### src/rtl/ram_arbiter.sv
// Two-requester arbiter in front of a single-port synchronous RAM (IDLE -> ACCESS -> RESP).
// Optional feature macro RAM_ARB_RR_EN: round-robin arbitration instead of fixed processor priority.
module ram_arbiter #(
   parameter int ADDR_W = 8,
   parameter int DATA_W = 32
) (
   input  logic              clk,
   input  logic              rst,
   input  logic              p_req,
   input  logic              p_we,
   input  logic [ADDR_W-1:0] p_addr,
   input  logic [DATA_W-1:0] p_wdata,
   output logic              p_ack,
   output logic [DATA_W-1:0] p_rdata,
   input  logic              d_req,
   input  logic              d_we,
   input  logic [ADDR_W-1:0] d_addr,
   input  logic [DATA_W-1:0] d_wdata,
   output logic              d_ack,
   output logic [DATA_W-1:0] d_rdata,
   output logic [ADDR_W-3:0] ram_addr,
   output logic [DATA_W-1:0] ram_din,
   output logic              ram_we,
   input  logic [DATA_W-1:0] ram_dout,
   output logic              busy
);

   typedef enum logic [1:0] {
      IDLE   = 2'd0,
      ACCESS = 2'd1,
      RESP   = 2'd2
   } state_t;

   state_t            state_r;
   state_t            state_s;

   logic              grant_s;
   logic              grant_d_s;
   logic              sel_we_s;
   logic [ADDR_W-3:0] sel_word_s;
   logic [DATA_W-1:0] sel_wdata_s;

   logic              busy_s;
   logic              ram_we_s;
   logic              p_ack_s;
   logic              d_ack_s;

   logic              owner_d_r;
   logic              we_r;
   logic              busy_r;
   logic              ram_we_r;
   logic              p_ack_r;
   logic              d_ack_r;
   logic [ADDR_W-3:0] ram_addr_r;
   logic [DATA_W-1:0] ram_din_r;

`ifdef RAM_ARB_RR_EN
   logic              last_d_r;
`endif

   // Byte-offset bits are dropped on purpose: accesses are word aligned.
   logic              unused_s;
   assign unused_s = ^{p_addr[1:0], d_addr[1:0]};

   // Arbitration: pick the requester that would own an access granted this cycle.
   always_comb begin
`ifdef RAM_ARB_RR_EN
      if (p_req && d_req) begin
         grant_d_s = ~last_d_r;
      end else begin
         grant_d_s = d_req;
      end
`else
      grant_d_s = d_req & ~p_req;
`endif
      if (grant_d_s) begin
         sel_we_s    = d_we;
         sel_word_s  = d_addr[ADDR_W-1:2];
         sel_wdata_s = d_wdata;
      end else begin
         sel_we_s    = p_we;
         sel_word_s  = p_addr[ADDR_W-1:2];
         sel_wdata_s = p_wdata;
      end
   end

   // Next-state logic; arbitration only happens from IDLE.
   always_comb begin
      state_s = state_r;
      grant_s = 1'b0;
      case (state_r)
         IDLE: begin
            if (p_req || d_req) begin
               grant_s = 1'b1;
               state_s = ACCESS;
            end else begin
               state_s = IDLE;
            end
         end
         ACCESS: begin
            if (we_r) begin
               state_s = IDLE;
            end else begin
               state_s = RESP;
            end
         end
         RESP: begin
            state_s = IDLE;
         end
         default: begin
            state_s = IDLE;
         end
      endcase
   end

   // Next values of the registered outputs, so they line up with the state they belong to.
   always_comb begin
      busy_s   = (state_s != IDLE);
      ram_we_s = grant_s & sel_we_s;
      p_ack_s  = 1'b0;
      d_ack_s  = 1'b0;
      if (grant_s && sel_we_s) begin
         p_ack_s = ~grant_d_s;
         d_ack_s = grant_d_s;
      end else if ((state_r == ACCESS) && !we_r) begin
         p_ack_s = ~owner_d_r;
         d_ack_s = owner_d_r;
      end else begin
         p_ack_s = 1'b0;
         d_ack_s = 1'b0;
      end
   end

   // State register.
   always_ff @(posedge clk or posedge rst) begin
      if (rst) begin
         state_r <= IDLE;
      end else begin
         state_r <= state_s;
      end
   end

   // Command latch and registered outputs; reset drops any in-flight write before it reaches RAM.
   always_ff @(posedge clk or posedge rst) begin
      if (rst) begin
         owner_d_r  <= 1'b0;
         we_r       <= 1'b0;
         busy_r     <= 1'b0;
         ram_we_r   <= 1'b0;
         p_ack_r    <= 1'b0;
         d_ack_r    <= 1'b0;
         ram_addr_r <= {(ADDR_W-2){1'b0}};
         ram_din_r  <= {DATA_W{1'b0}};
      end else begin
         busy_r   <= busy_s;
         ram_we_r <= ram_we_s;
         p_ack_r  <= p_ack_s;
         d_ack_r  <= d_ack_s;
         if (grant_s) begin
            owner_d_r  <= grant_d_s;
            we_r       <= sel_we_s;
            ram_addr_r <= sel_word_s;
            ram_din_r  <= sel_wdata_s;
         end else begin
            owner_d_r  <= owner_d_r;
            we_r       <= we_r;
            ram_addr_r <= ram_addr_r;
            ram_din_r  <= ram_din_r;
         end
      end
   end

`ifdef RAM_ARB_RR_EN
   // Remembers who was granted last so the other side wins the next tie.
   always_ff @(posedge clk or posedge rst) begin
      if (rst) begin
         last_d_r <= 1'b0;
      end else if (grant_s) begin
         last_d_r <= grant_d_s;
      end else begin
         last_d_r <= last_d_r;
      end
   end
`endif

   assign busy     = busy_r;
   assign ram_we   = ram_we_r;
   assign ram_addr = ram_addr_r;
   assign ram_din  = ram_din_r;
   assign p_ack    = p_ack_r;
   assign d_ack    = d_ack_r;

   // Read data comes straight from the RAM during the response cycle and is zero otherwise.
   assign p_rdata = (p_ack_r && !we_r) ? ram_dout : {DATA_W{1'b0}};
   assign d_rdata = (d_ack_r && !we_r) ? ram_dout : {DATA_W{1'b0}};

endmodule

### config.mk
export PLATFORM = asap7
export DESIGN_NAME = ram_arbiter
export DESIGN_NICKNAME = d
export VERILOG_FILES = /design/src/rtl/ram_arbiter.sv
export SDC_FILE = /design/constraint.sdc
export NUM_CORES = 1
export LEC_CHECK = 0
export BUFFER_PORTS_ARGS = -buffer_cell BUFx2_ASAP7_75t_R
export CAP_MARGIN = 20
export CORE_ASPECT_RATIO = 1.25
export CORE_MARGIN = 1.5
export CORE_UTILIZATION = 40
export CORNER = WC
export CTS_CLUSTER_SIZE = 16
export DETAILED_ROUTE_END_ITERATION = 7
export HOLD_SLACK_MARGIN = 2.0
export MAX_ROUTING_LAYER = M5
export PLACE_DENSITY = 0.76
export SYNTH_ARGS = -nofsm -noshare
export SYNTH_HDL_FRONTEND = slang
export SYNTH_SLANG_ARGS = --single-unit
export TNS_END_PERCENT = 100
### constraint.sdc
# times in ps, capacitances in fF
create_clock -name clk -period 550 [get_ports clk]
set_clock_uncertainty 5 [all_clocks]
set_input_delay 0 -clock clk [delete_from_list [all_inputs] [get_ports clk]]
set_output_delay 0 -clock clk [all_outputs]
set_load 5 [all_outputs]
### asap7_excerpts/config.mk
# Excerpt of asap7/config.mk
# A value set with ?= is a default, which the design's own settings replace.
export DONT_USE_CELLS          = *x1p*_ASAP7* *xp*_ASAP7*
export DONT_USE_CELLS          += SDF* ICG*
export IO_PLACER_H             ?= M4
export IO_PLACER_V             ?= M5
export MIN_ROUTING_LAYER       ?= M2
export MIN_CLK_ROUTING_LAYER   ?= M4
export MAX_ROUTING_LAYER       ?= M7
### asap7_excerpts/tech.lef
# Excerpt of asap7/lef/asap7_tech_1x_201209.lef
LAYER M2
  TYPE ROUTING ;
  DIRECTION HORIZONTAL ;
  WIDTH 0.018 ;
  PITCH 0.045 0.036 ;
END M2
LAYER M3
  TYPE ROUTING ;
  DIRECTION VERTICAL ;
  PITCH 0.036 ;
  WIDTH 0.018 ;
END M3
LAYER M4
  TYPE ROUTING ;
  DIRECTION HORIZONTAL ;
  PITCH 0.048 ;
  WIDTH 0.024 ;
END M4
LAYER M5
  TYPE ROUTING ;
  DIRECTION VERTICAL ;
  PITCH 0.048 ;
  WIDTH 0.024 ;
END M5
LAYER M6
  TYPE ROUTING ;
  DIRECTION HORIZONTAL ;
  PITCH 0.064 ;
  WIDTH 0.032 ;
END M6
LAYER M7
  TYPE ROUTING ;
  DIRECTION VERTICAL ;
  PITCH 0.064 ;
  WIDTH 0.032 ;
  TYPE ROUTING ;
  DIRECTION VERTICAL ;
END M7
# Excerpt of asap7/lef/asap7sc7p5t_28_R_1x_220121a.lef
SITE asap7sc7p5t
  CLASS CORE ;
  SIZE 0.054 BY 0.270 ;
END asap7sc7p5t
### asap7_excerpts/setRC.tcl
# Excerpt of asap7/setRC.tcl
# kohm/um and fF/um, for estimates until the routed wires are extracted.
set_layer_rc -layer M2 -resistance 4.62311E-02 -capacitance 1.84542E-01
set_layer_rc -layer M3 -resistance 3.63251E-02 -capacitance 1.53955E-01
set_layer_rc -layer M4 -resistance 2.03083E-02 -capacitance 1.89434E-01
set_layer_rc -layer M5 -resistance 1.93005E-02 -capacitance 1.71593E-01
set_layer_rc -layer M6 -resistance 1.18619E-02 -capacitance 1.76146E-01
set_layer_rc -layer M7 -resistance 1.25311E-02 -capacitance 1.47030E-01
set_wire_rc -signal -resistance 3.23151E-02 -capacitance 1.73323E-01
set_wire_rc -clock -resistance 5.13971E-02 -capacitance 1.44549E-01
### asap7_excerpts/cells.lib
/* Parts of the Liberty data used for synthesis and timing (excerpt, values as in the source).
   Cells: for some kinds of gate, the type with the most instances after synthesis of the first run.
   Some cells of the worst setup path after layout of the first run are included. Some of that
   path's arcs have their delay table, with only the index points near the path's slews and loads.
   All files have the units and conditions of the first. Other cells, attributes and tables are
   omitted. */
/* asap7/lib/NLDM/asap7sc7p5t_INVBUF_RVT_SS_nldm_220122.lib.gz */
library (asap7sc7p5t_INVBUF_RVT_SS_nldm_211120) {
  delay_model : table_lookup;
  capacitive_load_unit (1,ff);
  leakage_power_unit : "1pW";
  time_unit : "1ps";
  voltage_unit : "1V";
  nom_temperature : 100;
  nom_voltage : 0.63;
  operating_conditions (PVT_0P63V_100C) {
    process : 1;
    temperature : 100;
    voltage : 0.63;
  }
  lu_table_template (delay_template_7x7_x1) {
    variable_1 : input_net_transition;
    variable_2 : total_output_net_capacitance;
  }
  cell (BUFx2_ASAP7_75t_R) {
    area : 0.0729;
    pin (Y) {
      direction : output;
      function : "A";
      timing () {
        related_pin : "A";
        timing_sense : positive_unate;
        timing_type : combinational;
        cell_rise (delay_template_7x7_x1) {
          index_1 ("10, 20, 40");
          index_2 ("1.44, 2.88");
          values ( \
            "26.3042, 31.6256", \
            "29.897, 35.1704", \
            "36.702, 41.9959" \
          );
        }
      }
    }
    pin (A) {
      direction : input;
      capacitance : 0.5065;
    }
  }
  cell (INVx1_ASAP7_75t_R) {
    area : 0.04374;
    leakage_power () {
      value : 707.158;
    }
    pin (Y) {
      direction : output;
      function : "!A";
    }
    pin (A) {
      direction : input;
      capacitance : 0.578766;
    }
  }
}
/* asap7/lib/NLDM/asap7sc7p5t_OA_RVT_SS_nldm_211120.lib.gz */
library (asap7sc7p5t_OA_RVT_SS_nldm_211120) {
  lu_table_template (delay_template_7x7_x1) {
    variable_1 : input_net_transition;
    variable_2 : total_output_net_capacitance;
  }
  cell (OA31x2_ASAP7_75t_R) {
    area : 0.2187;
    leakage_power () {
      value : 2575.97;
    }
    pin (Y) {
      direction : output;
      function : "(A1 * B1) + (A2 * B1) + (A3 * B1)";
      timing () {
        related_pin : "A1";
        timing_sense : positive_unate;
        timing_type : combinational;
        cell_rise (delay_template_7x7_x1) {
          index_1 ("80, 160, 320");
          index_2 ("1.44, 2.88");
          values ( \
            "63.6343, 70.0246", \
            "82.6402, 89.4146", \
            "110.51, 117.967" \
          );
        }
      }
    }
    pin (A1) {
      direction : input;
      capacitance : 0.82115;
    }
    pin (A2) {
      direction : input;
      capacitance : 0.825409;
    }
    pin (A3) {
      direction : input;
      capacitance : 1.00409;
    }
    pin (B1) {
      direction : input;
      capacitance : 0.466158;
    }
  }
}
/* asap7/lib/NLDM/asap7sc7p5t_SEQ_RVT_SS_nldm_220123.lib */
library (asap7sc7p5t_SEQ_RVT_SS_nldm_220123) {
  lu_table_template (delay_template_7x7) {
    variable_1 : input_net_transition;
    variable_2 : total_output_net_capacitance;
  }
  cell (DFFASRHQNx1_ASAP7_75t_R) {
    area : 0.37908;
    leakage_power () {
      value : 4004.39;
    }
    pin (QN) {
      direction : output;
      function : "IQN";
      timing () {
        related_pin : "CLK";
        timing_sense : non_unate;
        timing_type : rising_edge;
        cell_fall (delay_template_7x7) {
          index_1 ("10, 20, 40");
          index_2 ("2.88, 5.76");
          values ( \
            "105.75, 126.286", \
            "109.433, 129.978", \
            "116.347, 136.878" \
          );
        }
      }
    }
    pin (CLK) {
      direction : input;
      capacitance : 0.433982;
    }
    pin (D) {
      direction : input;
      capacitance : 0.527811;
    }
    pin (RESETN) {
      direction : input;
      capacitance : 0.704025;
    }
    pin (SETN) {
      direction : input;
      capacitance : 1.02641;
    }
    ff (IQN,IQNN) {
      clear : "!SETN";
      clocked_on : "CLK";
      next_state : "!D";
      preset : "!RESETN";
    }
  }
}
/* asap7/lib/NLDM/asap7sc7p5t_SIMPLE_RVT_SS_nldm_211120.lib.gz */
library (asap7sc7p5t_SIMPLE_RVT_SS_nldm_211120) {
  lu_table_template (delay_template_7x7_x1) {
    variable_1 : input_net_transition;
    variable_2 : total_output_net_capacitance;
  }
  cell (AND2x4_ASAP7_75t_R) {
    area : 0.1458;
    pin (Y) {
      direction : output;
      function : "(A * B)";
      timing () {
        related_pin : "A";
        timing_sense : positive_unate;
        timing_type : combinational;
        cell_fall (delay_template_7x7_x1) {
          index_1 ("20, 40, 80, 160");
          index_2 ("2.88, 5.76, 11.52");
          values ( \
            "33.8165, 38.4801, 46.4199", \
            "41.166, 45.7894, 53.7064", \
            "52.9337, 57.8123, 65.9665", \
            "68.7094, 74.0895, 82.6853" \
          );
        }
      }
    }
    pin (A) {
      direction : input;
      capacitance : 0.952813;
    }
    pin (B) {
      direction : input;
      capacitance : 0.914873;
    }
  }
  cell (AND3x1_ASAP7_75t_R) {
    area : 0.08748;
    leakage_power () {
      value : 1507.8;
    }
    pin (Y) {
      direction : output;
      function : "(A * B * C)";
    }
    pin (A) {
      direction : input;
      capacitance : 0.548668;
    }
    pin (B) {
      direction : input;
      capacitance : 0.511133;
    }
    pin (C) {
      direction : input;
      capacitance : 0.510343;
    }
  }
  cell (OR2x2_ASAP7_75t_R) {
    area : 0.08748;
    leakage_power () {
      value : 1874.86;
    }
    pin (Y) {
      direction : output;
      function : "(A) + (B)";
    }
    pin (A) {
      direction : input;
      capacitance : 0.473034;
    }
    pin (B) {
      direction : input;
      capacitance : 0.486821;
    }
  }
}
-- Cells and area after synthesis of the first run, for the excerpt's cell types
- cells by type (cell ; number ; area of all instances (um2)):
    AND3x1 ; 106 ; 9.273
    INVx1 ; 48 ; 2.100
    DFFASRHQNx1 ; 46 ; 17.438
    OR2x2 ; 39 ; 3.412
    OA31x2 ; 38 ; 8.311
    BUFx2 ; 28 ; 2.041
    AND2x4 ; 1 ; 0.146
    types not in the excerpt (11) ; 57 ; 5.351
    total ; 363 ; 48.070

-- Worst setup path after layout of the first run, arc by arc
Loads are pin plus wire capacitance. Wire resistance can move a delay away from a plain table lookup.
- path type: flip-flop to flip-flop
- launch clock arrival: 81.5 ps
- arc by arc (cell ; timing arc ; transitions ; wire delay to the input (ps) ; input slew (ps) ; fanout ; output load (fF) ; cell delay (ps) ; output arrival (ps)):
    DFFASRHQNx1 ; CLK->QN ; rise->fall ; 0.0 ; 38.7 ; 5 ; 3.49 ; 120.0 ; 201.6
    AND2x4 ; A->Y ; fall->fall ; 0.4 ; 67.2 ; 4 ; 4.04 ; 50.9 ; 252.9
    OAI21x1 ; B->Y ; fall->rise ; 0.6 ; 20.0 ; 2 ; 1.83 ; 17.4 ; 270.8
    BUFx3 ; A->Y ; rise->rise ; 0.1 ; 42.9 ; 39 ; 38.47 ; 103.8 ; 374.8
    OA31x2 ; A1->Y ; rise->rise ; 24.0 ; 217.9 ; 1 ; 0.58 ; 88.5 ; 487.3
    BUFx2 ; A->Y ; rise->rise ; 0.0 ; 21.4 ; 1 ; 1.06 ; 29.0 ; 516.3
- arrival: 516.4 ps
- required time: 599.7 ps
- slack: 83.2 ps

==> flow_metrics.tcl, run 1 <==
set metrics [dict create \
    status "complete, no violations" \
    final.setup.tns_ps 0 \
    setup_viol 0 \
    synth_area_sq_um 48.1 \
    hold_path_class "primary input to register" \
    synth_area_leaders "DFFASRHQNx1, AND3x1, OA31x2" \
    worstMarginPinSlew_ps 245 \
    start_kind "register" \
    viasPerCell 5.82 \
    worstSkewPairLatency_ps 83 \
    cts_buffers 5 \
    cts.sinks 46 \
    drt_iter0_markers 64 \
    place_ws_ps 129 \
    power.density_mw_per_mm2 8560 \
    overflow 0 \
    fillers 504 \
    cp.required_ps 600 \
    cts_htree_levels 2 \
    dr.pass1.iters 4 \
    io_pins 224 \
    area_delta_synth_final_pct 64.5 \
    cp_max_fo 39 \
    cts_max_path_buffers 2 \
    ir_drop_uv 3990 \
    period_minus_slack_ps 467 \
    core-area_sq_um 116 \
    yosys.cell_types.count 18 \
    vias 4987 \
    wl_um 1650 \
    start_util_pct 41.4 \
    grt_pass1_vias 4809 \
    dpl.hpwl_um 1090 \
    slew_headroom_pct 23.6 \
    fin_crit_sh_pct 84.9 \
    syn_area_per_cell_sq_um 0.132 \
    track_usage_pct 12.4 \
    ant_nets 0 \
    final_max_slew_viol_count 0 \
    hold_viol 0 \
    fmax_ghz 2.14 \
    gp_congestion 0.570 \
    grt_pass1_wl_um 2410 \
    rows 44 \
    drive_gt1_share_pct 67.6 \
    cts_tree "done" \
    antenna_cells 0 \
    ys_seq_elements 46 \
    clkTransAtPathRegs_ps 39 \
    ys_seq_area_share_pct 36.3 \
    crit_path_end_kind "register" \
    rsz0062_at_grt "no" \
    cp.arrival_ps 516 \
    die_h_um 15.3 \
    critPathKind "register to register" \
    holdWs_ps 11.1 \
    postSynthCellCount 363 \
    cellLeakagePower_nw 864 \
    wire_per_inst_um 1.93 \
    cts-root-buf "BUFx4" \
    worst_slack_ps 83.2 \
    utilization_pct 68.1 \
    die-area_sq_um 195 \
    cts_setup_buffers 0 \
    max_cap_violations 0 \
    io_buffers 219 \
    synth_top_area_share_pct 36.3 \
    yosys.area.top_type "DFFASRHQNx1" \
    nets 886 \
    grt_max_degree 65 \
    drc 0 \
    ys_warn_count 1 \
    die-width_um 12.8 \
]
[flip-flops by register name, summed over array words and instances (netlist names)]
name and count:
state_r 2, we_r 1, ram_we 1, p_ack 1, d_ack 1, ram_addr 6
busy 1, ram_din 32, owner_d_r 1
[worst paths after layout]
kind | from | endpoint | slack (ps) | cells past startpoint
setup / recovery | state_r[1]$_DFF_PP0_ | ram_din[3]$_DFFE_PP0P_ | 83 | 5
hold / removal | p_we | ram_we$_DFF_PP0_ | 11 | 5
setup reg to reg | state_r[1]$_DFF_PP0_ | ram_din[3]$_DFFE_PP0P_ | 83 | 5
hold reg to reg | we_r$_DFFE_PP0P_ | state_r[1]$_DFF_PP0_ | 116 | 1
max in group asynchronous | rst | ram_din[14]$_DFFE_PP0P_ | 368 | 5
min in group asynchronous | rst | ram_din[26]$_DFFE_PP0P_ | 13 | 4
[per-stage QoR]
step | cell area, sq um | cells | power, W
global placement | 66.4 | 687 | 0.000563
global route | 79.1 | 857 | 0.000699
detailed placement | 66.4 | 687 | 0.000568
finish | 79.1 | 857 | 0.000677
CTS | 77.5 | 835 | 0.000669
floorplan | 50.0 | 408 | 0.000486
[cells in the mapped netlist]
cell and n:
AND2x4 1, AO31x2 1, BUFx6f 2, OA21x2 3
DFFASRHQNx1 46, AOI21x1 2, AND2x2 39, OA31x2 38
OAI21x1 1, AO32x1 1, BUFx3 5, AND3x1 106
BUFx2 28, INVx2 1, TIEHIx1 1, AND4x1 1
INVx1 48, OR2x2 39
[where the power goes]
group	leakage, nW	internal, W	switching, W	total, W
Combinational	733	0.000221	0.000252	0.000474
Sequential	115	0.000140	0.0000152	0.000156
Clock	15.7	0.0000206	0.0000261	0.0000467
Total	864	0.000382	0.000294	0.000677
[layout make-up]
type                    count  area (sq um)  share of cell area (%)
clock buffers               6         0.714                   0.903
well taps                  88          2.57                    3.24
repair buffers            388          28.3                    35.8
clock inverters             2         0.190                   0.240
tie cells                  46          2.01                    2.54
multi-input cells         232          25.7                    32.4
inverters                  49          2.19                    2.77
flip-flops and latches     46          17.4                    22.1
[cell usage in the layout, fill, tap and decap left out]
cell / n
INVx2: 3
INVx1: 46
OA31x2: 38
OA21x2: 3
OAI21x1: 1
BUFx4: 5
INVx3: 1
AO32x1: 1
AND2x2: 39
TIEHIx1: 46
AOI21x1: 2
INVx6: 1
BUFx10: 1
BUFx2: 386
AND2x4: 1
DFFASRHQNx1: 46
BUFx3: 2
AND3x1: 106
AND4x1: 1
AO31x2: 1
OR2x2: 39
[metal layers]
metal	routed length (um)	track usage (%)
M7	0	-
M5	98	3.39
M4	263	5.20
M2	520	19.0
M3	767	19.1
M6	0	-
[kinds of logic (layout without fill, tap and decap cells)]
logic type | Yosys count | in the layout | share of synthesized area (%)
AO/OA/AOI/OAI | 46 | 46 | 19.4
buffers and inverters | 84 | 445 | 10.3
flip-flops | 46 | 46 | 36.3
other | 1 | 46 | 0.0910
AND/OR/NAND/NOR | 186 | 186 | 34.0
[timing repair]
item	4_1_cts	5_1_grt
hold endpoints to repair	79	22
hold buffers	140	22
setup endpoints to repair	0	0
resized for setup	0	0
[critical path: stages, from the launching register on]
cell and delay (ps):
DFFASRHQNx1 120, AND2x4 51, OAI21x1 17, BUFx3 104, OA31x2 89, BUFx2 29
No activity file was read; power rests on OpenSTA's default activity.
==> run 2: changes to the inputs <==
--- a/config.mk
+++ b/config.mk
@@ -15,7 +15,7 @@
 export DETAILED_ROUTE_END_ITERATION = 7
 export HOLD_SLACK_MARGIN = 2.0
 export MAX_ROUTING_LAYER = M5
-export PLACE_DENSITY = 0.76
+export PLACE_DENSITY = 0.79
 export SYNTH_ARGS = -nofsm -noshare
 export SYNTH_HDL_FRONTEND = slang
 export SYNTH_SLANG_ARGS = --single-unit
==> constraint.sdc (replaced) <==
# times in ps, capacitances in fF
create_clock -name clk -period 393 [get_ports clk]
set_clock_uncertainty 5 [all_clocks]
set_input_delay 0 -clock clk [delete_from_list [all_inputs] [get_ports clk]]
set_output_delay 0 -clock clk [all_outputs]
set_load 5 [all_outputs]
==> run 2 against run 1 <==
  * Cell count up 0.82%
  * First-iteration DRC count down 31%
  * Non-clock buffer count up 7
  * Hold slack worse by 2.5 ps
  * Setup slack worse by 75 ps
  * Die area unchanged
  * Power up 33%
  * Critical path depth up 2
  * Clock-buffer cell count up 1
  * Combinational power up 33%
  * Critical path type unchanged
  * Highest routed layer unchanged
==> flow_metrics.tcl, run 2 (synthesis results as in run 1) <==
set metrics [dict create \
    ant_nets 0 \
    max_stage_delay_ps 96 \
    area_delta_synth_final_pct 65.8 \
    cellLeakagePower_nw 875 \
    place_ws_ps 37.8 \
    worstReg2RegStart "state_r[0]$_DFF_PP0_" \
    reg2reg_depth 7 \
    cts_tree "done" \
    rows 44 \
    final.setup.tns_ps 0 \
    power.density_mw_per_mm2 11300 \
    grt_pass1_wl_um 2500 \
    m2Wirelength_um 554 \
    gp_congestion 0.572 \
    clkTransAtPathRegs_ps 39 \
    period_minus_slack_ps 385 \
    die_h_um 15.3 \
    final_max_slew_viol_count 0 \
    cp.required_ps 445 \
    vias 5133 \
    wl_m3_um 822 \
    ff2ff_setup_slack_ps 8 \
    path_cells "AND2x4 -> OAI21x1 -> BUFx2 -> INVx2 -> BUFx6f -> OR2x2 -> OA31x2" \
    wl_um 1710 \
    max_cap_violations 0 \
    layout_common_cells "BUFx2, AND3x1, INVx1, DFFASRHQNx1, TIEHIx1" \
    hold_viol 0 \
    switchingPower_w 0.000401 \
    worstMarginPinSlew_ps 221 \
    largest_register_ffs 32 \
    combPwrFrac_pct 69.9 \
    die-width_um 12.8 \
    cts-root-buf "BUFx4" \
    io_pins 224 \
    nets 893 \
    grt_max_degree 65 \
    p_clk_share_pct 6.3 \
    hold_path_class "primary input to register" \
    p_int_w 0.000499 \
    rsz0062_at_grt "yes" \
    switching_share_pct 44.5 \
    crit_end "ram_din[28]$_DFFE_PP0P_" \
    status "complete, no violations" \
    drive_gt1_share_pct 67.9 \
    fin_crit_sh_pct 98.0 \
    cts.sinks 46 \
    io_buffers 219 \
    cp_max_fo 21 \
    finalPower_w 0.000901 \
    grt_pass1_vias 4967 \
    wire_per_inst_um 1.98 \
    wl_m4_um 243 \
    placed_cells_incl_taps 692 \
    fmax_ghz 2.60 \
    start_util_pct 41.4 \
    layout_commonest_cell "BUFx2" \
    viasPerCell 5.94 \
    die-area_sq_um 195 \
    worstSkewPairLatency_ps 83 \
    critPathKind "register to register" \
    track_usage_pct 12.9 \
    pwr-share-seq_pct 23.8 \
    cts_htree_levels 2 \
    cp.arrival_ps 437 \
    startpoint "state_r[0]$_DFF_PP0_" \
    slowest_stage "DFFASRHQNx1" \
    layout.cells.non_filler 864 \
    dpl.hpwl_um 1120 \
    overflow 0 \
    cts_buffers 5 \
    cts_max_path_buffers 2 \
    timing.rr.end "ram_din[28]$_DFFE_PP0P_" \
    drt_iter0_markers 44 \
    ir_drop_uv 4020 \
    worst_slack_ps 7.92 \
    setup_viol 0 \
    crit_path_end_kind "register" \
    holdWs_ps 8.59 \
    dr.pass1.iters 4 \
    antenna_cells 0 \
    slew_headroom_pct 31.1 \
    core-area_sq_um 116 \
    start_kind "register" \
    drc 0 \
]
[run 2: worst max-delay path: cells and delay by family (launching register included)]
kind            cells  cell delay, ps
buf+inv             3             113
flops               1              96
simple gates        2              79
compound gates      2              60
[run 2: layout make-up]
type | instances | area, sq um
repair buffers | 395 | 29.1
inverters | 49 | 2.19
well taps | 88 | 2.57
fillers | 511 | 36.4
clock inverters | 1 | 0.0729
multi-input cells | 232 | 25.7
clock buffers | 7 | 0.656
flip-flops and latches | 46 | 17.4
tie cells | 46 | 2.01
[run 2: through the flow]
stage	area, sq um	util, %
CTS	78.0	67.2
floorplan	50.0	-
global placement	66.9	57.6
finish	79.7	68.6
global route	79.7	68.6
detailed placement	66.9	57.6
[run 2: what timing repair did]
item,CTS,global route
endpoints found under the hold margin,64,14
hold buffers,141,22
setup buffers,0,1
gates resized for setup,1,2
endpoints found under the setup margin,64,94
[run 2: metal layers]
layer	share of wire (%)	global-route usage (%)
M7	0	-
M6	0	-
M5	5.2	3.37
M4	14	4.57
M3	48	21.0
M2	32	19.3
[run 2: worst min path at each step]
stage	slack [ps]	start	cells past startpoint	end
global route	10	p_we	5	ram_we$_DFF_PP0_
floorplan	27	p_req	2	owner_d_r$_DFFE_PP0P_
global placement	37	rst	2	ram_din[3]$_DFFE_PP0P_
CTS	-31	p_wdata[14]	3	ram_din[14]$_DFFE_PP0P_
finish	9	p_req	3	owner_d_r$_DFFE_PP0P_
detailed placement	37	rst	2	ram_din[3]$_DFFE_PP0P_
[run 2: power by group through the flow]
stage / logic [W] / clock network (W) / registers [W]
global route: 0.000652 / 0.0000596 / 0.000217
CTS: 0.000616 / 0.0000570 / 0.000215
detailed placement: 0.000585 / 0 / 0.000219
global placement: 0.000578 / 0 / 0.000218
floorplan: 0.000462 / 0 / 0.000217
finish: 0.000630 / 0.0000566 / 0.000215
==> run 3: changes to the inputs <==
--- a/config.mk
+++ b/config.mk
@@ -6,7 +6,7 @@
 export NUM_CORES = 1
 export LEC_CHECK = 0
 export BUFFER_PORTS_ARGS = -buffer_cell BUFx2_ASAP7_75t_R
-export CAP_MARGIN = 20
+export CAP_MARGIN = 25
 export CORE_ASPECT_RATIO = 1.25
 export CORE_MARGIN = 1.5
 export CORE_UTILIZATION = 40
@@ -16,6 +16,7 @@
 export HOLD_SLACK_MARGIN = 2.0
 export MAX_ROUTING_LAYER = M5
 export PLACE_DENSITY = 0.79
+export SETUP_SLACK_MARGIN = 40.0
 export SYNTH_ARGS = -nofsm -noshare
 export SYNTH_HDL_FRONTEND = slang
 export SYNTH_SLANG_ARGS = --single-unit
==> run 3 against run 2 <==
  * Sequential power about the same
  * Global-route usage up 0.14 points
  * Final area grew 1.9%
  * Cell count up 0.69%
  * Setup slack better by 35 ps
  * Clock-buffer cell count stayed put
  * Power grew 2.1%
  * Hold slack better by 0.60 ps
  * First-iteration DRC count is 2.3% higher
  * Critical path depth shrank 1
  * Critical path type unchanged
  * Critical endpoint is now ram_din[3]$_DFFE_PP0P_
  * Largest cell class unchanged
==> flow_metrics.tcl, run 3 (synthesis results as in run 1) <==
set metrics [dict create \
    status "complete, no violations" \
    power.density_mw_per_mm2 11300 \
    cts.sinks 46 \
    ir_drop_uv 4170 \
    area_delta_synth_final_pct 69.0 \
    largest_register_ffs 32 \
    start_kind "register" \
    wire_per_inst_um 2.01 \
    cts_htree_levels 2 \
    cp.required_ps 444 \
    critPathKind "register to register" \
    grt_max_degree 43 \
    die-width_um 12.8 \
    io_pins 224 \
    drc 0 \
    ff2ff_setup_slack_ps 43 \
    period_minus_slack_ps 350 \
    cts_tree "done" \
    die-area_sq_um 195 \
    worstMarginPinSlew_ps 218 \
    dpl.hpwl_um 1120 \
    clkTransAtPathRegs_ps 40 \
    holdWs_ps 9.19 \
    slew_headroom_pct 31.7 \
    grt_pass1_vias 4955 \
    layout_common_cells "BUFx2, AND3x1, INVx1, DFFASRHQNx1, TIEHIx1" \
    final_max_slew_viol_count 0 \
    vias 5176 \
    final.setup.tns_ps 0 \
    crit_path_end_kind "register" \
    gp_congestion 0.572 \
    cts_max_path_buffers 2 \
    core-area_sq_um 116 \
    rsz0062_at_grt "yes" \
    hold_viol 0 \
    fillers 519 \
    ant_nets 0 \
    setup_viol 0 \
    drive_gt1_share_pct 68.2 \
    fin_crit_sh_pct 89.2 \
    grt_pass1_wl_um 2530 \
    cp.arrival_ps 401 \
    cp_max_fo 21 \
    drt_iter0_markers 45 \
    worstSkewPairLatency_ps 84 \
    wl_um 1750 \
    die_h_um 15.3 \
    cts_buffers 5 \
    rows 44 \
    track_usage_pct 13.1 \
    layout_commonest_cell "BUFx2" \
    antenna_cells 0 \
    dr.pass1.iters 4 \
    nets 899 \
    overflow 0 \
    viasPerCell 5.95 \
    fmax_ghz 2.85 \
    cts-root-buf "BUFx4" \
    io_buffers 219 \
    hold_path_class "primary input to async pin" \
    max_cap_violations 0 \
    start_util_pct 41.4 \
    cellLeakagePower_nw 930 \
]
==> run 3: cell types whose count changed in the layout (fill, tap and decap cells not counted), moves of 2 or more <==
cell    delta
BUFx10     +3
BUFx2     -25
BUFx3     +25
BUFx6f     +2
==> run 3: layout make-up <==
cell class | count | area (sq um) | area share (%)
well taps | 88 | 2.57 | 3.16
clock inverters | 1 | 0.0729 | 0.0897
repair buffers | 401 | 30.6 | 37.7
clock buffers | 7 | 0.656 | 0.807
flip-flops and latches | 46 | 17.4 | 21.5
tie cells | 46 | 2.01 | 2.48
inverters | 49 | 2.20 | 2.71
multi-input cells | 232 | 25.7 | 31.6
==> run 3: power breakdown <==
| group | internal (W) | switching [W] | total, W |
|---|---|---|---|
| Sequential | 0.000196 | 0.0000183 | 0.000215 |
| Combinational | 0.000297 | 0.000352 | 0.000649 |
| Clock | 0.0000227 | 0.0000338 | 0.0000565 |
| Total | 0.000516 | 0.000404 | 0.000921 |
==> run 3: path summary, 6_finish.rpt <==
kind,startpoint,to,cells past startpoint
min in group clk,p_we,ram_we$_DFF_PP0_,5
max reg2reg,state_r[0]$_DFF_PP0_,ram_din[3]$_DFFE_PP0P_,6
min,rst,ram_din[27]$_DFFE_PP0P_,5
max in group asynchronous,rst,ram_din[12]$_DFFE_PP0P_,5
min reg2reg,state_r[0]$_DFF_PP0_,owner_d_r$_DFFE_PP0P_,2
max,state_r[0]$_DFF_PP0_,ram_din[3]$_DFFE_PP0P_,6
==> run 3: layer usage <==
| metal | share of wire, % | routed length [um] | global-route usage (%) |
|---|---|---|---|
| M6 | 0 | 0 | - |
| M3 | 48 | 835 | 20.7 |
| M5 | 6.0 | 104 | 4.00 |
| M7 | 0 | 0 | - |
| M4 | 15 | 267 | 5.06 |
| M2 | 31 | 540 | 19.2 |
==> run 3: critical path, stage by stage (launching register included) <==
cell and delay (ps):
DFFASRHQNx1 97, AND2x4 40, OAI21x1 33, INVx3 32, BUFx12f 37, OR2x2 32
OA31x2 39
==> run 3: timing repair <==
item / 4_1_cts / 5_1_grt
endpoints found under the hold margin: 64 / 11
setup buffers: 1 / 3
setup endpoints to repair: 102 / 102
gates cloned: 1 / 2
gates resized for setup: 17 / 36
hold buffers: 141 / 22
pin swaps: 0 / 0
==> run 3: metrics by stage <==
step                      worst slack, ps  cells  area (sq um)  utilization, %  total power, W
after floorplan                      48.3    408          50.0               -        0.000679
after global placement               43.0    692          66.9            57.6        0.000796
after detailed placement             37.8    692          66.9            57.6        0.000803
after CTS                            36.0    843          78.5            67.6        0.000891
after global routing                 28.7    870          81.3            70.0        0.000951
final                                42.5    870          81.3            70.0        0.000921
